This design was run with modified .lib files in place of the original ASAP7 PDK's. Gate delays, capacitances and power were changed (see the excerpt below), so these are not the results of the original ASAP7. The PDK's .lef, .gds and wire RC files are unchanged.

**src/rtl/q_update_ctrl_if.sv**
```systemverilog
// Bundle of request, configuration, Q-table RAM and updater signals around q_update_ctrl.
// act_mask is present only when Q_CTRL_MASK_EN is defined.
interface q_update_ctrl_if #(
  parameter int DATA_W    = 16,
  parameter int S_W       = 15,
  parameter int N_ACTIONS = 9,
  parameter int A_W       = 4,
  parameter int ADDR_W    = 19
);
  logic              req_valid;
  logic              req_ready;
  logic [S_W-1:0]    req_state;
  logic [A_W-1:0]    req_action;
  logic [S_W-1:0]    req_next;
  logic [DATA_W-1:0] req_reward;
  logic              req_terminal;
  logic              cfg_we;
  logic [1:0]        cfg_gamma;
  logic [1:0]        cfg_alfa;
  logic              mem_rd_en;
  logic              mem_wr_en;
  logic [ADDR_W-1:0] mem_addr;
  logic [DATA_W-1:0] mem_wdata;
  logic [DATA_W-1:0] mem_rdata;
  logic [DATA_W-1:0] upd_q;
  logic [DATA_W-1:0] upd_max_q;
  logic [DATA_W-1:0] upd_reward;
  logic [1:0]        upd_gamma;
  logic [1:0]        upd_alfa;
  logic [DATA_W-1:0] upd_q_new;
  logic              busy;
  logic              done;
`ifdef Q_CTRL_MASK_EN
  logic [N_ACTIONS-1:0] act_mask;
`endif

  // Controller side
  modport slave (
`ifdef Q_CTRL_MASK_EN
    input  act_mask,
`endif
    input  req_valid, req_state, req_action, req_next, req_reward, req_terminal,
    input  cfg_we, cfg_gamma, cfg_alfa, mem_rdata, upd_q_new,
    output req_ready, mem_rd_en, mem_wr_en, mem_addr, mem_wdata,
    output upd_q, upd_max_q, upd_reward, upd_gamma, upd_alfa, busy, done
  );

  // Agent / RAM / updater side
  modport master (
`ifdef Q_CTRL_MASK_EN
    output act_mask,
`endif
    output req_valid, req_state, req_action, req_next, req_reward, req_terminal,
    output cfg_we, cfg_gamma, cfg_alfa, mem_rdata, upd_q_new,
    input  req_ready, mem_rd_en, mem_wr_en, mem_addr, mem_wdata,
    input  upd_q, upd_max_q, upd_reward, upd_gamma, upd_alfa, busy, done
  );
endinterface

```
**src/rtl/q_update_ctrl.sv**
```systemverilog
// Sequencer for one Q-learning update: read Q(s,a), scan Q(s',*) for the max, write Q_new back.
// Define Q_CTRL_MASK_EN to restrict the scan to the legal actions given by act_mask.
module q_update_ctrl #(
  parameter int DATA_W    = 16,
  parameter int S_W       = 15,
  parameter int N_ACTIONS = 9,
  parameter int A_W       = 4,
  parameter int ADDR_W    = 19
) (
  input  logic           clk,
  input  logic           rst,
  q_update_ctrl_if.slave bus
);

  typedef enum logic [2:0] {IDLE, RD_Q, SCAN, DRAIN, CALC, WR} state_t;

  state_t                      state_reg;
  logic [S_W-1:0]              s_reg;
  logic [S_W-1:0]              sn_reg;
  logic [A_W-1:0]              a_reg;
  logic [A_W-1:0]              idx_reg;
  logic [DATA_W-1:0]           r_reg;
  logic                        term_reg;
  logic [N_ACTIONS-1:0]        mask_reg;
  logic [1:0]                  cfg_gamma_reg;
  logic [1:0]                  cfg_alfa_reg;
  logic [1:0]                  gamma_snap_reg;
  logic [1:0]                  alfa_snap_reg;
  logic                        rd_pend_reg;
  logic                        q_got_reg;
  logic                        max_set_reg;
  logic signed [DATA_W-1:0]    q_reg;
  logic signed [DATA_W-1:0]    max_reg;

  logic signed [DATA_W-1:0]    q_next;
  logic signed [DATA_W-1:0]    max_next;
  logic                        max_set_next;
  logic [N_ACTIONS-1:0]        req_mask;
  logic [N_ACTIONS-1:0]        above_mask;
  logic                        first_hit;
  logic                        next_hit;
  logic [A_W-1:0]              first_idx;
  logic [A_W-1:0]              next_idx;

`ifdef Q_CTRL_MASK_EN
  assign req_mask = bus.act_mask;
`else
  assign req_mask = '1;
`endif

  function automatic logic [ADDR_W-1:0] addr_of(input logic [S_W-1:0] s, input logic [A_W-1:0] a);
    return ADDR_W'(s) * ADDR_W'(N_ACTIONS) + ADDR_W'(a);
  endfunction

  // Actions strictly after the one currently being read
  for (genvar gi = 0; gi < N_ACTIONS; gi++) begin : g_above
    assign above_mask[gi] = (gi > int'(idx_reg));
  end

  always_comb begin
    first_hit = 1'b0;
    first_idx = '0;
    next_hit  = 1'b0;
    next_idx  = '0;
    for (int k = N_ACTIONS - 1; k >= 0; k--) begin
      if (mask_reg[k]) begin
        first_hit = 1'b1;
        first_idx = A_W'(k);
      end
      if (mask_reg[k] && above_mask[k]) begin
        next_hit = 1'b1;
        next_idx = A_W'(k);
      end
    end
  end

  // Data returned for the read issued last cycle: first one is Q(s,a), the rest compete for max.
  // Strict compare so that ties keep the earlier value.
  always_comb begin
    q_next       = q_reg;
    max_next     = max_reg;
    max_set_next = max_set_reg;
    if (rd_pend_reg) begin
      if (!q_got_reg) begin
        q_next = bus.mem_rdata;
      end else if (!max_set_reg || ($signed(bus.mem_rdata) > max_reg)) begin
        max_next     = bus.mem_rdata;
        max_set_next = 1'b1;
      end
    end
  end

  always_ff @(posedge clk) begin
    if (rst) begin
      state_reg      <= IDLE;
      s_reg          <= '0;
      sn_reg         <= '0;
      a_reg          <= '0;
      idx_reg        <= '0;
      r_reg          <= '0;
      term_reg       <= 1'b0;
      mask_reg       <= '0;
      cfg_gamma_reg  <= 2'b00;
      cfg_alfa_reg   <= 2'b00;
      gamma_snap_reg <= 2'b00;
      alfa_snap_reg  <= 2'b00;
      rd_pend_reg    <= 1'b0;
      q_got_reg      <= 1'b0;
      max_set_reg    <= 1'b0;
      q_reg          <= '0;
      max_reg        <= '0;
      bus.req_ready  <= 1'b0;
      bus.mem_rd_en  <= 1'b0;
      bus.mem_wr_en  <= 1'b0;
      bus.mem_addr   <= '0;
      bus.mem_wdata  <= '0;
      bus.upd_q      <= '0;
      bus.upd_max_q  <= '0;
      bus.upd_reward <= '0;
      bus.upd_gamma  <= 2'b00;
      bus.upd_alfa   <= 2'b00;
      bus.busy       <= 1'b0;
      bus.done       <= 1'b0;
    end else begin
      if (bus.cfg_we) begin
        cfg_gamma_reg <= bus.cfg_gamma;
        cfg_alfa_reg  <= bus.cfg_alfa;
      end
      rd_pend_reg <= bus.mem_rd_en;
      q_reg       <= q_next;
      max_reg     <= max_next;
      max_set_reg <= max_set_next;
      q_got_reg   <= q_got_reg | rd_pend_reg;

      case (state_reg)
        IDLE: begin
          bus.req_ready <= 1'b1;
          if (bus.req_valid && bus.req_ready) begin
            s_reg          <= bus.req_state;
            a_reg          <= bus.req_action;
            sn_reg         <= bus.req_next;
            r_reg          <= bus.req_reward;
            term_reg       <= bus.req_terminal;
            mask_reg       <= req_mask;
            gamma_snap_reg <= cfg_gamma_reg;
            alfa_snap_reg  <= cfg_alfa_reg;
            q_got_reg      <= 1'b0;
            max_set_reg    <= 1'b0;
            q_reg          <= '0;
            max_reg        <= '0;
            bus.req_ready  <= 1'b0;
            bus.busy       <= 1'b1;
            bus.mem_rd_en  <= 1'b1;
            bus.mem_addr   <= addr_of(bus.req_state, bus.req_action);
            state_reg      <= RD_Q;
          end
        end
        RD_Q: begin
          if (!term_reg && first_hit) begin
            bus.mem_addr <= addr_of(sn_reg, first_idx);
            idx_reg      <= first_idx;
            state_reg    <= SCAN;
          end else begin
            bus.mem_rd_en <= 1'b0;
            state_reg     <= DRAIN;
          end
        end
        SCAN: begin
          if (next_hit) begin
            bus.mem_addr <= addr_of(sn_reg, next_idx);
            idx_reg      <= next_idx;
          end else begin
            bus.mem_rd_en <= 1'b0;
            state_reg     <= DRAIN;
          end
        end
        DRAIN: begin
          // Nothing scanned (terminal or empty mask) means max_Q is zero
          bus.upd_q      <= q_next;
          bus.upd_max_q  <= max_set_next ? max_next : '0;
          bus.upd_reward <= r_reg;
          bus.upd_gamma  <= gamma_snap_reg;
          bus.upd_alfa   <= alfa_snap_reg;
          state_reg      <= CALC;
        end
        CALC: begin
          bus.mem_wdata <= bus.upd_q_new;
          bus.mem_wr_en <= 1'b1;
          bus.mem_addr  <= addr_of(s_reg, a_reg);
          bus.done      <= 1'b1;
          state_reg     <= WR;
        end
        WR: begin
          bus.mem_wr_en <= 1'b0;
          bus.done      <= 1'b0;
          bus.busy      <= 1'b0;
          bus.req_ready <= 1'b1;
          state_reg     <= IDLE;
        end
        default: state_reg <= IDLE;
      endcase
    end
  end

endmodule

```
**src/flat_wrapper.sv**
```systemverilog
// flat-port wrapper written by rule: the top's interface ports become plain ports
module q_update_ctrl_flat 
#(
  parameter int DATA_W    = 16,
  parameter int S_W       = 15,
  parameter int N_ACTIONS = 9,
  parameter int A_W       = 4,
  parameter int ADDR_W    = 19
)
  (clk, rst, bus_req_valid, bus_req_state, bus_req_action, bus_req_next, bus_req_reward, bus_req_terminal, bus_cfg_we, bus_cfg_gamma, bus_cfg_alfa, bus_mem_rdata, bus_upd_q_new, bus_req_ready, bus_mem_rd_en, bus_mem_wr_en, bus_mem_addr, bus_mem_wdata, bus_upd_q, bus_upd_max_q, bus_upd_reward, bus_upd_gamma, bus_upd_alfa, bus_busy, bus_done);
  q_update_ctrl_if #(.DATA_W(DATA_W), .S_W(S_W), .N_ACTIONS(N_ACTIONS), .A_W(A_W), .ADDR_W(ADDR_W)) bus_i ();
  input  logic clk;
  input  logic rst;
  input wire logic [$bits(bus_i.req_valid)-1:0] bus_req_valid;
  input wire logic [$bits(bus_i.req_state)-1:0] bus_req_state;
  input wire logic [$bits(bus_i.req_action)-1:0] bus_req_action;
  input wire logic [$bits(bus_i.req_next)-1:0] bus_req_next;
  input wire logic [$bits(bus_i.req_reward)-1:0] bus_req_reward;
  input wire logic [$bits(bus_i.req_terminal)-1:0] bus_req_terminal;
  input wire logic [$bits(bus_i.cfg_we)-1:0] bus_cfg_we;
  input wire logic [$bits(bus_i.cfg_gamma)-1:0] bus_cfg_gamma;
  input wire logic [$bits(bus_i.cfg_alfa)-1:0] bus_cfg_alfa;
  input wire logic [$bits(bus_i.mem_rdata)-1:0] bus_mem_rdata;
  input wire logic [$bits(bus_i.upd_q_new)-1:0] bus_upd_q_new;
  output wire logic [$bits(bus_i.req_ready)-1:0] bus_req_ready;
  output wire logic [$bits(bus_i.mem_rd_en)-1:0] bus_mem_rd_en;
  output wire logic [$bits(bus_i.mem_wr_en)-1:0] bus_mem_wr_en;
  output wire logic [$bits(bus_i.mem_addr)-1:0] bus_mem_addr;
  output wire logic [$bits(bus_i.mem_wdata)-1:0] bus_mem_wdata;
  output wire logic [$bits(bus_i.upd_q)-1:0] bus_upd_q;
  output wire logic [$bits(bus_i.upd_max_q)-1:0] bus_upd_max_q;
  output wire logic [$bits(bus_i.upd_reward)-1:0] bus_upd_reward;
  output wire logic [$bits(bus_i.upd_gamma)-1:0] bus_upd_gamma;
  output wire logic [$bits(bus_i.upd_alfa)-1:0] bus_upd_alfa;
  output wire logic [$bits(bus_i.busy)-1:0] bus_busy;
  output wire logic [$bits(bus_i.done)-1:0] bus_done;
  assign bus_i.req_valid = bus_req_valid;
  assign bus_i.req_state = bus_req_state;
  assign bus_i.req_action = bus_req_action;
  assign bus_i.req_next = bus_req_next;
  assign bus_i.req_reward = bus_req_reward;
  assign bus_i.req_terminal = bus_req_terminal;
  assign bus_i.cfg_we = bus_cfg_we;
  assign bus_i.cfg_gamma = bus_cfg_gamma;
  assign bus_i.cfg_alfa = bus_cfg_alfa;
  assign bus_i.mem_rdata = bus_mem_rdata;
  assign bus_i.upd_q_new = bus_upd_q_new;
  assign bus_req_ready = bus_i.req_ready;
  assign bus_mem_rd_en = bus_i.mem_rd_en;
  assign bus_mem_wr_en = bus_i.mem_wr_en;
  assign bus_mem_addr = bus_i.mem_addr;
  assign bus_mem_wdata = bus_i.mem_wdata;
  assign bus_upd_q = bus_i.upd_q;
  assign bus_upd_max_q = bus_i.upd_max_q;
  assign bus_upd_reward = bus_i.upd_reward;
  assign bus_upd_gamma = bus_i.upd_gamma;
  assign bus_upd_alfa = bus_i.upd_alfa;
  assign bus_busy = bus_i.busy;
  assign bus_done = bus_i.done;
  q_update_ctrl #(.DATA_W(DATA_W), .S_W(S_W), .N_ACTIONS(N_ACTIONS), .A_W(A_W), .ADDR_W(ADDR_W)) u_core (.clk(clk), .rst(rst), .bus(bus_i));
endmodule
```
**config.mk**
```make
export PLATFORM = asap7
export DESIGN_NAME = q_update_ctrl_flat
export DESIGN_NICKNAME = d
export VERILOG_FILES = /design/src/rtl/q_update_ctrl_if.sv /design/src/rtl/q_update_ctrl.sv /design/src/flat_wrapper.sv
export SDC_FILE = /design/constraint.sdc
export NUM_CORES = 1
export LEC_CHECK = 0
export ABC_AREA = 1
export BUFFER_PORTS_ARGS = -buffer_cell BUFx2_ASAP7_75t_R
export CAP_MARGIN = 25
export CORE_ASPECT_RATIO = 0.6
export CORE_MARGIN = 0.5
export CORE_UTILIZATION = 40
export CORNER = TC
export CTS_CLUSTER_SIZE = 30
export DETAILED_ROUTE_END_ITERATION = 16
export SLEW_MARGIN = 20
export SYNTH_ARGS = -nofsm -noshare
export SYNTH_HDL_FRONTEND = slang
export SYNTH_SLANG_ARGS = --single-unit
export TC_NLDM_LIB_FILES = /design/modified/asap7sc7p5t_AO_RVT_TT_nldm_211120.lib /design/modified/asap7sc7p5t_INVBUF_RVT_TT_nldm_220122.lib /design/modified/asap7sc7p5t_OA_RVT_TT_nldm_211120.lib /design/modified/asap7sc7p5t_SIMPLE_RVT_TT_nldm_211120.lib /design/modified/asap7sc7p5t_SEQ_RVT_TT_nldm_220123.lib
```
**constraint.sdc**
```tcl
# times in ps, capacitances in fF
create_clock -name clk -period 1650 [get_ports clk]
set_input_delay 0 -clock clk [delete_from_list [all_inputs] [get_ports clk]]
set_output_delay 0 -clock clk [all_outputs]
set_load 10 [all_outputs]
```
**asap7_excerpts/config.mk**
```make
# Excerpt of asap7/config.mk
# The design's config.mk overrides what is set with ?=.
export DONT_USE_CELLS          = *x1p*_ASAP7* *xp*_ASAP7*
export DONT_USE_CELLS          += SDF* ICG*
export IO_PLACER_H             ?= M4
export IO_PLACER_V             ?= M5
export PLACE_DENSITY ?= 0.60
export MIN_ROUTING_LAYER       ?= M2
export MIN_CLK_ROUTING_LAYER   ?= M4
export MAX_ROUTING_LAYER       ?= M7
```
**asap7_excerpts/tech.lef**
```lef
# Excerpt of asap7/lef/asap7_tech_1x_201209.lef
LAYER M2
  TYPE ROUTING ;
  DIRECTION HORIZONTAL ;
  WIDTH 0.018 ;
  PITCH 0.045 0.036 ;
END M2
LAYER M3
  TYPE ROUTING ;
  DIRECTION VERTICAL ;
  PITCH 0.036 ;
  WIDTH 0.018 ;
END M3
LAYER M4
  TYPE ROUTING ;
  DIRECTION HORIZONTAL ;
  PITCH 0.048 ;
  WIDTH 0.024 ;
END M4
LAYER M5
  TYPE ROUTING ;
  DIRECTION VERTICAL ;
  PITCH 0.048 ;
  WIDTH 0.024 ;
END M5
LAYER M6
  TYPE ROUTING ;
  DIRECTION HORIZONTAL ;
  PITCH 0.064 ;
  WIDTH 0.032 ;
END M6
LAYER M7
  TYPE ROUTING ;
  DIRECTION VERTICAL ;
  PITCH 0.064 ;
  WIDTH 0.032 ;
  TYPE ROUTING ;
  DIRECTION VERTICAL ;
END M7
# Excerpt of asap7/lef/asap7sc7p5t_28_R_1x_220121a.lef
SITE asap7sc7p5t
  CLASS CORE ;
  SIZE 0.054 BY 0.270 ;
END asap7sc7p5t
```
**asap7_excerpts/setRC.tcl**
```tcl
# Excerpt of asap7/setRC.tcl
# kohm/um and fF/um, for estimates until the routed wires are extracted.
set_layer_rc -layer M2 -resistance 4.62311E-02 -capacitance 1.84542E-01
set_layer_rc -layer M3 -resistance 3.63251E-02 -capacitance 1.53955E-01
set_layer_rc -layer M4 -resistance 2.03083E-02 -capacitance 1.89434E-01
set_layer_rc -layer M5 -resistance 1.93005E-02 -capacitance 1.71593E-01
set_layer_rc -layer M6 -resistance 1.18619E-02 -capacitance 1.76146E-01
set_layer_rc -layer M7 -resistance 1.25311E-02 -capacitance 1.47030E-01
set_wire_rc -signal -resistance 3.23151E-02 -capacitance 1.73323E-01
set_wire_rc -clock -resistance 5.13971E-02 -capacitance 1.44549E-01
```
**asap7_excerpts/modified/cells.lib**
```liberty
/* modified .lib: these are not the original PDK's values */
/* Excerpt of the modified library that the flow read. Cells: for some kinds of gate, the type with
   the most instances after synthesis of the first run. It also covers part of the worst setup path
   after layout of the first run. Delay tables are given for some arcs of that path, cut to the rows
   and columns near its slews and loads. Of an arc's conditions, only those that set its delay on
   the path are kept. The other tables are samples, cut to their first index points. Units and
   nominal conditions, the same in each file, are given once. Everything else is left out. */
/* /design/modified/asap7sc7p5t_AO_RVT_TT_nldm_211120.lib (modified) */
library (asap7sc7p5t_AO_RVT_TT_nldm_211120) {
  delay_model : table_lookup;
  capacitive_load_unit (1,ff);
  leakage_power_unit : "1pW";
  time_unit : "1ps";
  voltage_unit : "1V";
  nom_voltage : 0.7;
  lu_table_template (delay_template_7x7_x1) {
    variable_1 : input_net_transition;
    variable_2 : total_output_net_capacitance;
  }
  cell (AO21x1_ASAP7_75t_R) {
    area : 0.08748;
    pin (Y) {
      direction : output;
      function : "(A1 * A2) + (B)";
      max_capacitance : 46.08;
      timing () {
        related_pin : "A1";
        timing_sense : positive_unate;
        timing_type : combinational;
        cell_fall (delay_template_7x7_x1) {
          index_1 ("10, 20, 40, 80");
          index_2 ("0.72, 1.44, 2.88, 5.76");
          values ( \
            "24.3438, 27.8417, 33.9008, 45.0248", \
            "28.0914, 31.5758, 37.6385, 48.782", \
            "34.4075, 38.0106, 44.1556, 55.3398", \
            "43.0392, 46.7949, 53.0418, 64.3556" \
          );
        }
      }
    }
    pin (A1) {
      direction : input;
      capacitance : 0.834037;
    }
    pin (A2) {
      direction : input;
      capacitance : 0.85503;
    }
    pin (B) {
      direction : input;
      capacitance : 0.856106;
    }
  }
  cell (AOI21x1_ASAP7_75t_R) {
    area : 0.11664;
    leakage_power () {
      value : 93.9497;
    }
    pin (Y) {
      direction : output;
      function : "(!A1 * !B) + (!A2 * !B)";
      max_capacitance : 23.04;
      timing () {
        related_pin : "A2";
        timing_sense : negative_unate;
        timing_type : combinational;
        cell_rise (delay_template_7x7_x1) {
          index_1 ("10, 20, 40, 80");
          index_2 ("0.72, 1.44, 2.88");
          values ( \
            "13.3684, 16.662, 23.1112", \
            "16.2337, 19.7452, 26.2398", \
            "20.3279, 24.5595, 32.0146", \
            "26.1305, 31.4137, 40.7634" \
          );
        }
      }
    }
    pin (A1) {
      direction : input;
      capacitance : 1.66878;
    }
    pin (A2) {
      direction : input;
      capacitance : 1.44493;
    }
    pin (B) {
      direction : input;
      capacitance : 1.70156;
    }
  }
}
/* /design/modified/asap7sc7p5t_INVBUF_RVT_TT_nldm_220122.lib (modified) */
library (asap7sc7p5t_INVBUF_RVT_TT_nldm_211120) {
  lu_table_template (delay_template_7x7_x1) {
    variable_1 : input_net_transition;
    variable_2 : total_output_net_capacitance;
  }
  cell (BUFx2_ASAP7_75t_R) {
    area : 0.0729;
    leakage_power () {
      value : 70.9415;
    }
    pin (Y) {
      direction : output;
      function : "A";
      max_capacitance : 92.16;
      timing () {
        related_pin : "A";
        timing_sense : positive_unate;
        timing_type : combinational;
        cell_rise (delay_template_7x7_x1) {
          index_1 ("5, 10, 20");
          index_2 ("1.44, 2.88, 5.76");
          values ( \
            "29.822, 35.6608, 46.1822", \
            "32.9525, 38.6685, 49.3828", \
            "38.6414, 44.3961, 54.8711" \
          );
        }
      }
    }
    pin (A) {
      direction : input;
      capacitance : 0.790733;
    }
  }
  cell (INVx1_ASAP7_75t_R) {
    area : 0.04374;
    leakage_power () {
      value : 19.4403;
    }
    pin (Y) {
      direction : output;
      function : "!A";
      max_capacitance : 46.08;
      timing () {
        related_pin : "A";
        timing_sense : negative_unate;
        timing_type : combinational;
        cell_rise (delay_template_7x7_x1) {
          index_1 ("40, 80");
          index_2 ("5.76, 11.52, 23.04");
          values ( \
            "66.7364, 104.397, 180.023", \
            "90.7137, 130.182, 205.46" \
          );
        }
      }
    }
    pin (A) {
      direction : input;
      capacitance : 0.849301;
    }
  }
}
/* /design/modified/asap7sc7p5t_OA_RVT_TT_nldm_211120.lib (modified) */
library (asap7sc7p5t_OA_RVT_TT_nldm_211120) {
  lu_table_template (delay_template_7x7_x1) {
    variable_1 : input_net_transition;
    variable_2 : total_output_net_capacitance;
  }
  power_lut_template (power_template_7x7_x1) {
    variable_1 : input_transition_time;
    variable_2 : total_output_net_capacitance;
  }
  cell (OA21x2_ASAP7_75t_R) {
    area : 0.10206;
    leakage_power () {
      value : 83.5763;
    }
    pin (Y) {
      direction : output;
      function : "(A1 * B) + (A2 * B)";
      max_capacitance : 92.16;
      timing () {
        related_pin : "A2";
        timing_sense : positive_unate;
        timing_type : combinational;
        cell_rise (delay_template_7x7_x1) {
          index_1 ("10, 20, 40");
          index_2 ("1.44, 2.88, 5.76");
          values ( \
            "28.9857, 33.8352, 42.2304", \
            "33.1076, 38.0013, 46.3884", \
            "40.2044, 45.1653, 53.6146" \
          );
        }
      }
      internal_power () {
        related_pin : "B";
        when : "(!A1 * A2)";
        rise_power (power_template_7x7_x1) {
          index_1 ("5, 10");
          index_2 ("1.44, 2.88");
          values ( \
            "0.152752, 0.160134", \
            "0.149496, 0.156655" \
          );
        }
      }
    }
    pin (A1) {
      direction : input;
      capacitance : 0.693355;
    }
    pin (A2) {
      direction : input;
      capacitance : 0.731114;
    }
    pin (B) {
      direction : input;
      capacitance : 0.715817;
    }
  }
}
/* /design/modified/asap7sc7p5t_SIMPLE_RVT_TT_nldm_211120.lib (modified) */
library (asap7sc7p5t_SIMPLE_RVT_TT_nldm_211120) {
  lu_table_template (delay_template_7x7_x1) {
    variable_1 : input_net_transition;
    variable_2 : total_output_net_capacitance;
  }
  power_lut_template (power_template_7x7_x1) {
    variable_1 : input_transition_time;
    variable_2 : total_output_net_capacitance;
  }
  cell (AND2x2_ASAP7_75t_R) {
    area : 0.08748;
    leakage_power () {
      value : 76.3909;
    }
    pin (Y) {
      direction : output;
      function : "(A * B)";
      max_capacitance : 92.16;
      timing () {
        related_pin : "A";
        timing_sense : positive_unate;
        timing_type : combinational;
        cell_rise (delay_template_7x7_x1) {
          index_1 ("5, 10");
          index_2 ("1.44, 2.88, 5.76");
          values ( \
            "23.1535, 27.423, 34.8408", \
            "24.5967, 28.8534, 36.2997" \
          );
        }
      }
    }
    pin (A) {
      direction : input;
      capacitance : 0.633157;
    }
    pin (B) {
      direction : input;
      capacitance : 0.689482;
    }
  }
  cell (FAx1_ASAP7_75t_R) {
    area : 0.20412;
    leakage_power () {
      value : 89.1194;
    }
    pin (CON) {
      direction : output;
      function : "(!A * !B) + (!A * !CI) + (!B * !CI)";
      max_capacitance : 46.08;
      timing () {
        related_pin : "B";
        timing_sense : negative_unate;
        timing_type : combinational;
        when : "(A * !CI)";
        cell_fall (delay_template_7x7_x1) {
          index_1 ("80, 160");
          index_2 ("1.44, 2.88");
          values ( \
            "61.3354, 78.0684", \
            "80.0516, 102.636" \
          );
        }
      }
      timing () {
        related_pin : "B";
        timing_sense : negative_unate;
        timing_type : combinational;
        when : "(!A * CI)";
        cell_rise (delay_template_7x7_x1) {
          index_1 ("20, 40, 80");
          index_2 ("1.44, 2.88, 5.76");
          values ( \
            "46.8979, 64.1533, 98.2657", \
            "56.4572, 73.715, 107.908", \
            "73.6667, 93.8761, 128.341" \
          );
        }
      }
    }
    pin (SN) {
      direction : output;
      function : "(A * B * !CI) + (A * !B * CI) + (!A * B * CI) + (!A * !B * !CI)";
      max_capacitance : 46.08;
    }
    pin (A) {
      direction : input;
      capacitance : 2.21062;
    }
    pin (B) {
      direction : input;
      capacitance : 2.41602;
    }
    pin (CI) {
      direction : input;
      capacitance : 1.8083;
    }
  }
  cell (NAND2x1_ASAP7_75t_R) {
    area : 0.08748;
    leakage_power () {
      value : 52.9166;
    }
    pin (Y) {
      direction : output;
      function : "(!A) + (!B)";
      max_capacitance : 46.08;
      timing () {
        related_pin : "A";
        timing_sense : negative_unate;
        timing_type : combinational;
        cell_rise (delay_template_7x7_x1) {
          index_1 ("5, 10");
          index_2 ("0.72, 1.44");
          values ( \
            "17.4335, 22.4134", \
            "20.3154, 25.4587" \
          );
        }
      }
    }
    pin (A) {
      direction : input;
      capacitance : 1.40606;
    }
    pin (B) {
      direction : input;
      capacitance : 1.40627;
    }
  }
  cell (NOR2x1_ASAP7_75t_R) {
    area : 0.08748;
    leakage_power () {
      value : 40.2108;
    }
    pin (Y) {
      direction : output;
      function : "(!A * !B)";
      max_capacitance : 46.08;
      timing () {
        related_pin : "A";
        timing_sense : negative_unate;
        timing_type : combinational;
        cell_rise (delay_template_7x7_x1) {
          index_1 ("5, 10, 20");
          index_2 ("0.72, 1.44");
          values ( \
            "15.2887, 19.9104", \
            "17.7655, 22.4238", \
            "21.6981, 26.8815" \
          );
        }
      }
    }
    pin (A) {
      direction : input;
      capacitance : 1.53208;
    }
    pin (B) {
      direction : input;
      capacitance : 1.55629;
    }
  }
  cell (OR2x2_ASAP7_75t_R) {
    area : 0.08748;
    leakage_power () {
      value : 121.651;
    }
    pin (Y) {
      direction : output;
      function : "(A) + (B)";
      max_capacitance : 92.16;
      timing () {
        related_pin : "A";
        timing_sense : positive_unate;
        timing_type : combinational;
        cell_rise (delay_template_7x7_x1) {
          index_1 ("5, 10, 20");
          index_2 ("1.44, 2.88, 5.76");
          values ( \
            "18.877, 22.3191, 28.4765", \
            "20.6769, 24.1353, 30.2956", \
            "24.1125, 27.5262, 33.684" \
          );
        }
      }
    }
    pin (A) {
      direction : input;
      capacitance : 0.618195;
    }
    pin (B) {
      direction : input;
      capacitance : 0.635332;
    }
  }
  cell (XOR2x2_ASAP7_75t_R) {
    area : 0.16038;
    leakage_power () {
      value : 95.718;
    }
    pin (Y) {
      direction : output;
      function : "(A * !B) + (!A * B)";
      max_capacitance : 92.16;
      timing () {
        related_pin : "A";
        timing_sense : positive_unate;
        timing_type : combinational;
        when : "!B";
        cell_rise (delay_template_7x7_x1) {
          index_1 ("5, 10, 20");
          index_2 ("1.44, 2.88, 5.76");
          values ( \
            "22.6214, 26.4579, 33.033", \
            "23.806, 27.6399, 34.2149", \
            "26.0026, 29.8185, 36.3706" \
          );
        }
      }
      internal_power () {
        related_pin : "B";
        when : "!A";
        rise_power (power_template_7x7_x1) {
          index_1 ("5, 10, 20");
          index_2 ("1.44, 2.88, 5.76");
          values ( \
            "0.176273, 0.181785, 0.188832", \
            "0.173778, 0.179595, 0.18674", \
            "0.171297, 0.176476, 0.180625" \
          );
        }
      }
    }
    pin (A) {
      direction : input;
      capacitance : 1.28917;
    }
    pin (B) {
      direction : input;
      capacitance : 1.36084;
    }
  }
}
/* /design/modified/asap7sc7p5t_SEQ_RVT_TT_nldm_220123.lib (modified) */
library (asap7sc7p5t_SEQ_RVT_TT_nldm_220123) {
  lu_table_template (delay_template_7x7) {
    variable_1 : input_net_transition;
    variable_2 : total_output_net_capacitance;
  }
  power_lut_template (passive_power_template_7x1) {
    variable_1 : input_transition_time;
  }
  cell (DFFHQNx1_ASAP7_75t_R) {
    area : 0.2916;
    leakage_power () {
      value : 128.653;
    }
    pin (QN) {
      direction : output;
      function : "IQN";
      max_capacitance : 46.08;
      timing () {
        related_pin : "CLK";
        timing_sense : non_unate;
        timing_type : rising_edge;
        cell_fall (delay_template_7x7) {
          index_1 ("20, 40");
          index_2 ("2.88, 5.76");
          values ( \
            "62.6752, 74.8564", \
            "68.1905, 80.3737" \
          );
        }
      }
    }
    pin (CLK) {
      direction : input;
      capacitance : 0.583925;
      internal_power () {
        when : "(!D * !QN)";
        fall_power (passive_power_template_7x1) {
          index_1 ("5, 10");
          values ( \
            "0.768942, 0.764343" \
          );
        }
      }
    }
    pin (D) {
      direction : input;
      capacitance : 0.687351;
    }
    ff (IQN,IQNN) {
      clocked_on : "CLK";
      next_state : "!D";
    }
  }
}
```
Results with the modified .lib:
-- Use of the excerpt's cells after synthesis of the first run
- instances and area (cell type ; number ; total area (µm²)):
    INVx1 ; 223 ; 9.754
    OA21x2 ; 219 ; 22.351
    DFFHQNx1 ; 193 ; 56.279
    AOI21x1 ; 99 ; 11.547
    AO21x1 ; 97 ; 8.486
    XOR2x2 ; 96 ; 15.396
    AND2x2 ; 90 ; 7.873
    NAND2x1 ; 73 ; 6.386
    NOR2x1 ; 61 ; 5.336
    BUFx2 ; 56 ; 4.082
    OR2x2 ; 32 ; 2.799
    FAx1 ; 7 ; 1.429
    other types (35) ; 291 ; 34.234
    all cells ; 1537 ; 185.953

-- Worst setup path after layout of the first run, arc by arc
With extracted wires. A load is pins plus wire; the timer also models wire resistance, so a delay can differ from the table's value at that load.
- kind: register to register
- clock arrival at the launching flip-flop: 178.5 ps
- arcs (cell type ; pins ; edge in and out ; input wire delay (ps) ; slew at the input (ps) ; fanout ; load capacitance (fF) ; arc delay (ps)):
    DFFHQNx1 ; CLK -> QN ; rise -> fall ; 0.0 ; 35.7 ; 4 ; 5.50 ; 77.8
    INVx1 ; A -> Y ; fall -> rise ; 0.4 ; 52.3 ; 5 ; 6.61 ; 79.6
    FAx1 ; B -> CON ; rise -> fall ; 0.3 ; 113.0 ; 1 ; 1.58 ; 70.8
    FAx1 ; CON -> SN ; fall -> rise ; 0.0 ; 78.5 ; 1 ; 1.09 ; 48.9
    INVx1 ; A -> Y ; rise -> fall ; 0.1 ; 79.2 ; 1 ; 2.65 ; 52.5
    FAx1 ; B -> CON ; fall -> rise ; 0.3 ; 60.8 ; 2 ; 2.38 ; 77.7
    INVx1 ; A -> Y ; rise -> fall ; 0.1 ; 100.7 ; 2 ; 2.60 ; 56.8
    AO21x1 ; A1 -> Y ; fall -> fall ; 0.1 ; 66.6 ; 2 ; 1.83 ; 45.5
    AO21x1 ; A1 -> Y ; fall -> fall ; 0.1 ; 21.4 ; 3 ; 2.77 ; 37.5
    AO21x1 ; A1 -> Y ; fall -> fall ; 0.2 ; 27.4 ; 3 ; 3.10 ; 40.9
    OA21x2 ; A1 -> Y ; fall -> fall ; 0.1 ; 30.2 ; 4 ; 5.37 ; 50.4
    AOI21x1 ; A2 -> Y ; fall -> rise ; 1.0 ; 33.7 ; 2 ; 1.83 ; 24.9
    INVx1 ; A -> Y ; rise -> fall ; 0.1 ; 30.1 ; 2 ; 1.95 ; 29.5
    AO21x1 ; A1 -> Y ; fall -> fall ; 0.2 ; 34.2 ; 3 ; 3.83 ; 45.8
    AOI21x1 ; A2 -> Y ; fall -> rise ; 0.2 ; 36.3 ; 1 ; 0.84 ; 20.2
    OA21x2 ; B -> Y ; rise -> rise ; 0.1 ; 23.7 ; 1 ; 0.86 ; 32.3
    OA21x2 ; A2 -> Y ; rise -> rise ; 0.1 ; 13.7 ; 1 ; 0.77 ; 28.2
- data arrival time: 1001.2 ps
- required time: 1807.8 ps
- path slack: 806.6 ps

Results with the modified .lib:
==> results.md, run 1 <==
- Die H: 17.7 um
- Sw power: 357 uW
- DR pass1 iterations: 4
- Finish-stage setup viols: 0
- Tot Pwr: 902 uW
- Post-synthesis sequential area ratio: 0.303
- CP Class: register to register
- RSZ-0062 raised after global routing: false
- Core Area: 457 um2
- Slew @ Worst Pin: 246 ps
- Asr flop ratio synth: 0
- CP Data Arrival Time: 1001 ps
- Largest net degree at the start of global routing: 47
- Largest area contributor in the netlist: DFFHQNx1
- Row Count: 61
- Int Pwr: 545 uW
- Yosys top cell area share: 0.303
- GP Congestion: 0.567
- Setup TNS Final: 0 ps
- Residual DRC: 0
- Via count: 15.6k
- Max frequency: 1190 MHz
- Crit path required time: 1808 ps
- Mapped Cells: 1,537
- Final setup skew: 18.3 ps
- Resized cells post-CTS: 0
- Clock input transition at the sequential cells of the worst setup and hold paths: 36 ps
- Cts bufs inserted: 17
- CTS tree: built
- Count of input and output buffers: 182
- Crit-path max FO: 5
- Placed Area: 199 um2
- Antenna-violating nets left: 0
- Congestion Overflow GR: 0
- Power per cell area: 3800 nW/um2
- Startpoint class of the critical path: register
- Final cell count without fillers: 2,246
- Number of hold violations in the final report: 0
- Setup crit end kind: register
- Peak supply drop: 1.81 mV
- Largest register FFs: 19
- Period utilization: 0.511
- Synth Flop Type: DFFHQNx1
- N_diodes: 0
- Longest Clk Path Bufs: 2
- Final Net Count: 2,179
- Multi-input logic area: 113 um2
- Vias per cell: 6.96
- Synthesized cell area: 186 um2
- IO Count: 183
- CTS root buf: BUFx8
- Sequential share of power: 0.302
- Crit-path cells: INVx1, FAx1, INVx1, FAx1, INVx1, AO21x1, AO21x1, AO21x1, OA21x2, AOI21x1, INVx1, AO21x1, AOI21x1, OA21x2, OA21x2
- Syn nets: 1,635
- Mean post-synth cell area: 0.121 um2
- Worst-Skew Late Latency: 182 ps
- Final min period: 843 ps
- Status: completed
- Top-count cell post-synth: INVx1
- Total Wirelength: 4750 um
- M2 Wirelength: 2150 um
- Largest Register: u_core.bus.mem_addr
- Gate power share: 0.474
- Max-cap violations: 0
- CP max stage cell: FAx1
- Global-route total usage across every layer: 0.111
- Top cells by area, synth: DFFHQNx1, OA21x2, XOR2x2, AOI21x1, INVx1
- Pleak: 0.125 uW
- DR WL M3: 2000 um
- Sw frac: 0.396
- Ys Warns: 1
- Placed cell count: 1,815
- Starting density of the core: 0.407
- HP Class: primary input to register
- Fill cell count: 2,372
- WL M4: 491 um
- Final Util: 0.519
- Share of layout cells above drive strength 1: 0.554
- Drt wl/cell: 2.11 um
- Worst stage delay on the critical path: 120 ps
- Worst rel slew slack: 0.230
- Num Clock Sinks: 193
- Die Wd: 28.8 um
- Area Growth Syn to Fin: 27.6%
- Pins Over Slew Limit: 0
- DRT iter0 DRCs: 263
- Count of unique library cells instantiated by Yosys: 47
- FF+latch area: 56.3 um2
- Final Cell Area: 237 um2
- #FFs+latches synth: 193
- Synth top cells by count: INVx1, OA21x2, DFFHQNx1
- Htree depth: 4
- Die ar.: 510 um2
- Vias in the first global route: 13.9k
- First-pass GRT wire length: 7260 um
- Clk pwr share: 0.225
- Hpwl dp: 3240 um
[timing repair]
action,in CTS,in global routing
setup buffers,0,0
hold buffers,370,24
hold endpoints to repair,159,21
[power by group through the flow]
stage	sequential, uW	clock [uW]	combinational, uW
after floorplan	272	0	356
after global placement	281	0	381
after detailed placement	281	0	383
after CTS	272	204	421
after global routing	274	208	443
final	272	203	427
[critical path: cells and delay by family (launching register included)]
kind	cells	cell delay (ps)
DFF	1	78
buffers and inverters	4	218
adders and majority gates	2	197
AOI/OAI and AO/OA	9	326
[through the flow]
stage	hold slack, ps	setup WS, ps
final	4.81	807
after global routing	1.16	762
after CTS	-41.2	810
after detailed placement	48.7	822
after global placement	48.5	827
after floorplan	16.9	867
[logic make-up after synthesis]
group	share of synthesized area
xor gates and xnor gates	0.110
buffers and inverters	0.0905
and+or+nand+nor	0.173
AOI/OAI and AO/OA	0.313
DFF	0.303
adders and majority gates	0.0112
[layout make-up]
| type | count | area share |
|---|---|---|
| multi-input cells | 1033 | 0.476 |
| flip-flops and latches | 193 | 0.237 |
| repair buffers | 600 | 0.189 |
| inverters | 236 | 0.0450 |
| clock buffers | 18 | 0.0231 |
| well taps | 153 | 0.0188 |
| clock inverters | 13 | 0.0117 |
[layer usage]
| layer | track usage | share of wire | up-vias |
|---|---|---|---|
| M1 | - | - | 6121 |
| M2 | 0.303 | 0.45 | 8440 |
| M3 | 0.194 | 0.42 | 927 |
| M4 | 0.0290 | 0.10 | 142 |
| M5 | 0.0194 | 0.020 | 0 |
| M6 | 0 | 0 | 0 |
| M7 | 0 | 0 | - |
[cell usage in the layout (no fill, tap or decap), types with 4 or more instances in the layout]
cell,count
AO221x1,6
INVx4,5
NAND2x1,73
AOI21x1,99
BUFx3,13
AND4x1,5
XNOR2x2,31
OAI21x1,57
FAx1,7
XOR2x2,96
AO22x1,4
OR2x2,32
AND3x1,54
INVx1,220
BUFx2,575
AOI22x1,5
AO32x1,7
OA21x2,219
OR4x1,6
BUFx6f,10
MAJx2,5
AOI221x1,7
AND2x2,90
AO21x1,97
OA211x2,25
BUFx16f,16
DFFHQNx1,193
NOR2x1,61
OR3x1,18
INVx2,11
CKINVDCx6p67,4
AOI211x1,5
[final timing paths]
kind | from | cells past startpoint | slack (ps) | end
worst min-delay path | bus_upd_q_new[15] | 6 | 5 | u_core.bus.mem_wdata[15]$_SDFFE_PP0P_
worst max register to register | u_core.s_reg[0]$_SDFFE_PP0P_ | 15 | 807 | u_core.bus.mem_addr[14]$_SDFFE_PP0P_
worst max-delay path | u_core.s_reg[0]$_SDFFE_PP0P_ | 15 | 807 | u_core.bus.mem_addr[14]$_SDFFE_PP0P_
worst min register to register | u_core.alfa_snap_reg[1]$_SDFFE_PP0P_ | 1 | 58 | u_core.alfa_snap_reg[1]$_SDFFE_PP0P_
Note: power is estimated with default switching activity, not from simulation.
==> run 2: changes to the inputs <==
--- a/config.mk
+++ b/config.mk
@@ -5,7 +5,7 @@
 export SDC_FILE = /design/constraint.sdc
 export NUM_CORES = 1
 export LEC_CHECK = 0
-export ABC_AREA = 1
+export ABC_AREA = 0
 export BUFFER_PORTS_ARGS = -buffer_cell BUFx2_ASAP7_75t_R
 export CAP_MARGIN = 25
 export CORE_ASPECT_RATIO = 0.6
==> constraint.sdc (replaced) <==
# times in ps, capacitances in fF
create_clock -name clk -period 750 [get_ports clk]
set_input_delay 0 -clock clk [delete_from_list [all_inputs] [get_ports clk]]
set_output_delay 0 -clock clk [all_outputs]
set_load 10 [all_outputs]
Results with the modified .lib:
==> run 2 against run 1 <==
Sequential power is 120% higher. Clock power is 120% higher. Register-to-register slack worse by 790 ps. Highest routed layer unchanged. Die area is 2.9% higher. Critical endpoint is now u_core.bus.mem_addr[17]$_SDFFE_PP0P_. Flip-flop and latch count stayed put. Synthesized cell count is 2.9% lower. Worst setup slack worse by 790 ps.
==> results.md, run 2 <==
- GP Congestion: 0.562 (-0.92%)
- Max frequency: 1360 MHz (+15%)
- Power per cell area: 8090 nW/um2 (+110%)
- Synthesized cell area: 192 um2 (+3.1%)
- Tot Pwr: 1940 uW (+110%)
- Finish-stage setup viols: 0 (unchanged)
- Syn nets: 1,591 (-2.7%)
- Count of unique library cells instantiated by Yosys: 52 (+11%)
- FF-to-FF End: u_core.bus.mem_addr[17]$_SDFFE_PP0P_
- Mean post-synth cell area: 0.128 um2 (+6.1%)
- Reg2reg setup slack: 15 ps (-791 ps)
- Pleak: 0.124 uW (-0.62%)
- Clock input transition at the sequential cells of the worst setup and hold paths: 33 ps (-3 ps)
- Top-count cell post-synth: DFFHQNx1
- Final setup skew: 26.0 ps (+7.70 ps)
- Final cell count without fillers: 2,165 (-3.6%)
- Gate power share: 0.459 (-0.015)
- Worst-case reg-to-reg path depth: 14 (-1)
- #FFs+latches synth: 193 (unchanged)
- Final min period: 735 ps (-109 ps)
- Max-cap violations: 0 (unchanged)
- Num Clock Sinks: 193 (unchanged)
- Hpwl dp: 3240 um (+0.16%)
- Row Count: 62 (+1.6%)
- Setup crit start: u_core.s_reg[0]$_SDFFE_PP0P_
- Post-synthesis sequential area ratio: 0.294 (-0.00902)
- Residual DRC: 0 (unchanged)
- Ys Warns: 1 (unchanged)
- Area Growth Syn to Fin: 24.9%
- Worst-Skew Late Latency: 188 ps (+6 ps)
- Core Area: 472 um2 (+3.2%)
- Placed cell count: 1,755 (-3.3%)
- N_diodes: 0 (unchanged)
- Mapped Cells: 1,493 (-2.9%)
- HP Class: primary input to register
- Crit-path max FO: 4 (-1)
- Status: completed
- Htree depth: 4 (unchanged)
- Synth Flop Type: DFFHQNx1
- Largest Register: u_core.bus.mem_addr
- Most common cell after layout, fill and taps aside: BUFx2
- Sw power: 735 uW (+110%)
- Slew @ Worst Pin: 238 ps (-8.89 ps)
- Crit path required time: 916 ps (-891 ps)
- Die Wd: 29.3 um (+1.5%)
- Drt wl/cell: 2.17 um (+2.5%)
- Number of hold violations in the final report: 0 (unchanged)
- RSZ-0062 raised after global routing: true
- Peak supply drop: 4.10 mV (+130%)
- Final setup margin: 15.2 ps (-791 ps)
- Total Wirelength: 4690 um (-1.2%)
- Longest Clk Path Bufs: 2 (unchanged)
- Via count: 15.6k (-0.26%)
- Sequential share of power: 0.310 (+0.008)
- CP Class: register to register
- Crit path capture: u_core.bus.mem_addr[17]$_SDFFE_PP0P_
- Setup crit end kind: register
- CTS root buf: BUFx8
- Int Pwr: 1200 uW (+120%)
- Yosys top cell area share: 0.294 (-0.00902)
- Congestion Overflow GR: 0 (unchanged)
- Largest register FFs: 19 (unchanged)
- DR pass1 iterations: 4 (unchanged)
- Synth top cells by count: DFFHQNx1, INVx1, OA211x2
- Setup slack at placement: 3.35 ps (-819 ps)
- Top cells by area, synth: DFFHQNx1, OA211x2, XNOR2x2, XOR2x2, NAND2x1
- CTS tree: built
- Pins Over Slew Limit: 0 (unchanged)
- Global-route total usage across every layer: 0.109 (-0.00210)
- Vias per cell: 7.20 (+3.5%)
- Startpoint class of the critical path: register
- Worst rel slew slack: 0.258 (+0.0278)
- Vias in the first global route: 14.1k (+1.7%)
- First-pass GRT wire length: 7310 um (+0.73%)
- Final Net Count: 2,094 (-3.9%)
- Cts bufs inserted: 17 (unchanged)
- Most frequent cells in the layout: BUFx2, DFFHQNx1, INVx1
- Sw frac: 0.380 (-0.0162)
- Count of input and output buffers: 182 (unchanged)
- FF-to-FF Start: u_core.s_reg[0]$_SDFFE_PP0P_
- Largest net degree at the start of global routing: 79 (+68%)
- Period utilization: 0.980 (+0.469)
- DRT iter0 DRCs: 344 (+31%)
- Antenna-violating nets left: 0 (unchanged)
- Largest area contributor in the netlist: DFFHQNx1
- Setup TNS Final: 0 ps (unchanged)
- Starting density of the core: 0.406 (-0.000581)
- Die ar.: 525 um2 (+2.9%)
- Die H: 18.0 um (+1.4%)
- Clk pwr share: 0.231 (+0.006)
- Share of layout cells above drive strength 1: 0.561 (+0.00772)
- CP Data Arrival Time: 901 ps (-100 ps)
- Asr flop ratio synth: 0 (unchanged)
- IO Count: 183 (unchanged)
-- run 2: cells by family after synthesis --
family | count (synthesis) | synth area share
AO/OA/AOI/OAI | 422 | 0.268
flip-flops | 193 | 0.294
AND/OR/NAND/NOR | 428 | 0.210
adder cells (fa/ha/maj) | 29 | 0.0225
buffers and inverters | 280 | 0.0880
XOR/XNOR | 141 | 0.118
-- run 2: layout make-up --
class                   count  area, um2
flip-flops and latches    193       56.3
clock inverters            12       1.85
repair buffers            595       44.8
inverters                 169       7.54
fillers                  2444        232
multi-input cells        1020        119
clock buffers              20       5.80
well taps                 156       4.55
-- run 2: stage by stage --
stage | util | area (um2) | hold slack [ps]
5_1_grt | 0.507 | 239 | 2.11
3_5_place_dp | 0.432 | 204 | 59.2
4_1_cts | 0.503 | 238 | -28.9
3_3_place_gp | 0.431 | 203 | 58.8
2_1_floorplan | - | 192 | 29.2
6_report | 0.507 | 239 | 0.686
-- run 2: worst min-delay path by stage --
stage / start / endpoint / slack [ps] / depth (start not counted)
after floorplan: bus_mem_rdata[2] / u_core.q_reg[2]$_SDFF_PP0_ / 29 / 2
after global placement: bus_cfg_alfa[1] / u_core.cfg_alfa_reg[1]$_SDFFE_PP0P_ / 59 / 2
after detailed placement: u_core.bus.upd_max_q[15]$_SDFFE_PP0P_ / u_core.bus.upd_max_q[15]$_SDFFE_PP0P_ / 59 / 1
after CTS: bus_req_next[4] / u_core.sn_reg[4]$_SDFFE_PP0P_ / -29 / 5
after global routing: bus_req_next[3] / u_core.sn_reg[3]$_SDFFE_PP0P_ / 2 / 6
final: bus_req_next[5] / u_core.sn_reg[5]$_SDFFE_PP0P_ / 0.7 / 6
-- run 2: power groups by stage --
stage               Combinational (uW)  Clock, uW  Sequential [uW]
floorplan                          759          0              580
global placement                   799          0              619
detailed placement                 801          0              620
CTS                                878        450              600
global route                       922        461              604
finish                             890        447              600
-- run 2: critical path, cell delays in order, from the launching register on --
cell and delay (ps):
DFFHQNx2 79, INVx4 26, FAx1 95, INVx1 43, FAx1 79, NOR2x1 49
NAND2x1 43, AO32x1 41, AO22x2 32, OA21x2 40, OR4x1 38, AND3x1 48
OA21x2 41, AO211x2 30, OA31x2 38
-- run 2: metal layers --
layer | GRT usage | up-vias | routed length (um)
M3 | 0.189 | 785 | 1980
M4 | 0.0282 | 148 | 375
M1 | - | 6125 | -
M7 | 0 | - | 0
M6 | 0 | 0 | 0
M2 | 0.296 | 8531 | 2220
M5 | 0.0178 | 0 | 108
-- run 2: what timing repair did --
action,CTS,global route
setup buffers,1,0
endpoints found under the setup margin,2,5
endpoints found under the hold margin,154,13
resized for setup,0,3
pin swaps,1,11
hold buffers,358,17
==> run 3: changes to the inputs <==
--- a/config.mk
+++ b/config.mk
@@ -9,7 +9,7 @@
 export BUFFER_PORTS_ARGS = -buffer_cell BUFx2_ASAP7_75t_R
 export CAP_MARGIN = 25
 export CORE_ASPECT_RATIO = 0.6
-export CORE_MARGIN = 0.5
+export CORE_MARGIN = 1.5
 export CORE_UTILIZATION = 40
 export CORNER = TC
 export CTS_CLUSTER_SIZE = 30
Results with the modified .lib:
==> run 3 against run 2 <==
Sequential power barely moved. Highest routed layer unchanged. Largest power group unchanged. Wire length rose by 4.4%. Total power rose by 1.6%. Critical endpoint unchanged. Clock-buffer cell count fell by 1. Flip-flop and latch count did not move. Final area rose by 0.54%. Worst setup slack got worse by 8.5 ps.
==> results.md, run 3 (same netlist as run 2, synthesis figures left out) <==
- Startpoint class of the critical path: register
- DR pass1 iterations: 4 (unchanged)
- Total Wirelength: 4890 um (+4.4%)
- Num Clock Sinks: 193 (unchanged)
- Longest Clk Path Bufs: 2 (unchanged)
- Worst rel slew slack: 0.289 (+0.0318)
- Row Count: 62 (unchanged)
- CP Class: register to register
- CTS tree: built
- Core Area: 473 um2 (+0.19%)
- HP Start: bus_req_state[1]
- N_diodes: 0 (unchanged)
- GP Congestion: 0.576 (+2.4%)
- Cts bufs inserted: 17 (unchanged)
- Clock input transition at the sequential cells of the worst setup and hold paths: 34 ps (+2 ps)
- Worst stage delay on the critical path: 102 ps (+7 ps)
- Antenna-violating nets left: 0 (unchanged)
- HP Class: primary input to register
- Area Growth Syn to Fin: 25.6%
- Count of input and output buffers: 182 (unchanged)
- Crit path capture: u_core.bus.mem_addr[17]$_SDFFE_PP0P_
- Final setup skew: 15.7 ps (-10.3 ps)
- IO Count: 183 (unchanged)
- Worst-Skew Late Latency: 178 ps (-9 ps)
- CTS root buf: BUFx8
- Htree depth: 4 (unchanged)
- Largest Register: u_core.bus.mem_addr
- Largest register FFs: 19 (unchanged)
- Pins Over Slew Limit: 0 (unchanged)
- Pleak: 0.124 uW (+0.55%)
- Fin Hold WS: 1.29 ps (+0.602 ps)
- RSZ-0062 raised after global routing: true
- Final Cell Area: 241 um2 (+0.54%)
- Most common cell after layout, fill and taps aside: BUFx2
- Setup crit end kind: register
- M2 Wirelength: 2250 um (+1.5%)
- CP Data Arrival Time: 901 ps (about the same)
- Starting density of the core: 0.405 (-0.000777)
- Largest net degree at the start of global routing: 74 (-6.3%)
- Die H: 20.0 um (+11%)
- FF-to-FF Start: u_core.s_reg[0]$_SDFFE_PP0P_
- Share of layout cells above drive strength 1: 0.560 (-0.00109)
- Crit-path max FO: 4 (unchanged)
- Number of hold violations in the final report: 0 (unchanged)
- Residual DRC: 0 (unchanged)
- Crit path max-delay family: simple AND/OR/NAND/NOR gates
- Critical path depth: 14 (unchanged)
- Crit path required time: 908 ps (-8 ps)
- Slew @ Worst Pin: 227 ps (-10.2 ps)
- Fill cell count: 2,496 (+2.1%)
- Final min period: 743 ps (+8.49 ps)
- Drt wl/cell: 2.26 um (+4.6%)
- Most frequent cells in the layout: BUFx2, DFFHQNx1, INVx1
- WL M4: 381 um (+1.6%)
- Vias in the first global route: 14.0k (-0.70%)
- FF-to-FF End: u_core.bus.mem_addr[17]$_SDFFE_PP0P_
- Power per cell area: 8170 nW/um2 (+1.0%)
- Die ar.: 624 um2 (+19%)
- Global-route total usage across every layer: 0.0926 (-0.0160)
- Max frequency: 1350 MHz (-1.1%)
- Status: completed
- Die Wd: 31.3 um (+6.8%)
- CP max stage cell: FAx1
- Hpwl dp: 3460 um (+6.6%)
- Setup crit start: u_core.s_reg[0]$_SDFFE_PP0P_
- Congestion Overflow GR: 0 (unchanged)
- Reg2reg setup slack: 7 ps (-8 ps)
- First-pass GRT wire length: 7480 um (+2.3%)
- Period utilization: 0.991 (+0.0113)
- DR WL M3: 2110 um (+6.6%)
- DRT iter0 DRCs: 386 (+12%)
- Vias per cell: 7.23 (+0.44%)
- Crit-path cells: INVx4, FAx1, INVx1, FAx1, NOR2x1, NAND2x1, AO32x1, AO22x2, OA21x2, OR4x1, AND3x1, NOR2x1, AO211x2, OA31x2
- WP buf/inv: 2 (unchanged)
- Via count: 15.6k (+0.21%)
- Placed Area: 204 um2 (about the same)
- Peak supply drop: 5.29 mV (+29%)
- Max-cap violations: 0 (unchanged)
- Final Net Count: 2,089 (-0.24%)
- Finish-stage setup viols: 0 (unchanged)
- Worst-case reg-to-reg path depth: 14 (unchanged)
-- run 3: how the worst min path moves through the flow --
| stage | endpoint | slack, ps | cells after the start |
|---|---|---|---|
| after floorplan | u_core.q_reg[2]$_SDFF_PP0_ | 29 | 2 |
| after global placement | u_core.cfg_alfa_reg[1]$_SDFFE_PP0P_ | 59 | 2 |
| after detailed placement | u_core.bus.upd_max_q[10]$_SDFFE_PP0P_ | 59 | 1 |
| after CTS | u_core.cfg_alfa_reg[0]$_SDFFE_PP0P_ | -18 | 4 |
| after global routing | u_core.s_reg[1]$_SDFFE_PP0P_ | 0.9 | 5 |
| final | u_core.s_reg[1]$_SDFFE_PP0P_ | 1 | 5 |
-- run 3: what timing repair did --
| action | in CTS | in global routing |
|---|---|---|
| endpoints found under the hold margin | 152 | 3 |
| setup buffers | 1 | 1 |
| hold buffers | 360 | 4 |
| pin swaps | 2 | 8 |
| gates resized for setup | 1 | 2 |
| endpoints found under the setup margin | 3 | 8 |
-- run 3: report_power, final --
group / switching (uW) / leakage (uW) / internal [uW] / total, uW
registers: 74.1 / 0.0240 / 524 / 598
clock network: 193 / 0.00578 / 284 / 478
logic: 486 / 0.0947 / 405 / 891
total: 753 / 0.124 / 1210 / 1970
-- run 3: final cells by class --
class	instances	area (um2)	area share
flip-flops and latches	193	56.3	0.234
well taps	156	4.55	0.0189
clock buffers	19	5.89	0.0245
repair buffers	590	44.8	0.186
multi-input cells	1020	119	0.493
inverters	169	7.54	0.0313
clock inverters	13	2.97	0.0124
-- run 3: layer usage --
layer / GRT usage / share of wire / vias to the layer above
M2: 0.249 / 0.46 / 8541
M7: 0 / 0 / -
M4: 0.0193 / 0.078 / 155
M3: 0.165 / 0.43 / 810
M1: - / - / 6115
M6: 0 / 0 / 0
M5: 0.0203 / 0.029 / 0
-- run 3: worst min-delay path, stage by stage --
cell	delay (ps)
BUFx2	27
BUFx2	45
BUFx2	47
OA211x2	43
BUFx2	35
-- run 3: stage by stage --
step | TNS [ps] | setup slack [ps] | util | total power [uW] | cells
2_1_floorplan | 0 | 4.28 | - | 1340 | 1493
5_1_grt | -55.2 | -18.1 | 0.509 | 2020 | 2160
4_1_cts | 0 | 4.56 | 0.505 | 1960 | 2149
3_5_place_dp | 0 | 2.22 | 0.431 | 1420 | 1756
3_3_place_gp | 0 | 7.25 | 0.430 | 1420 | 1754
6_report | 0 | 6.74 | 0.509 | 1970 | 2160
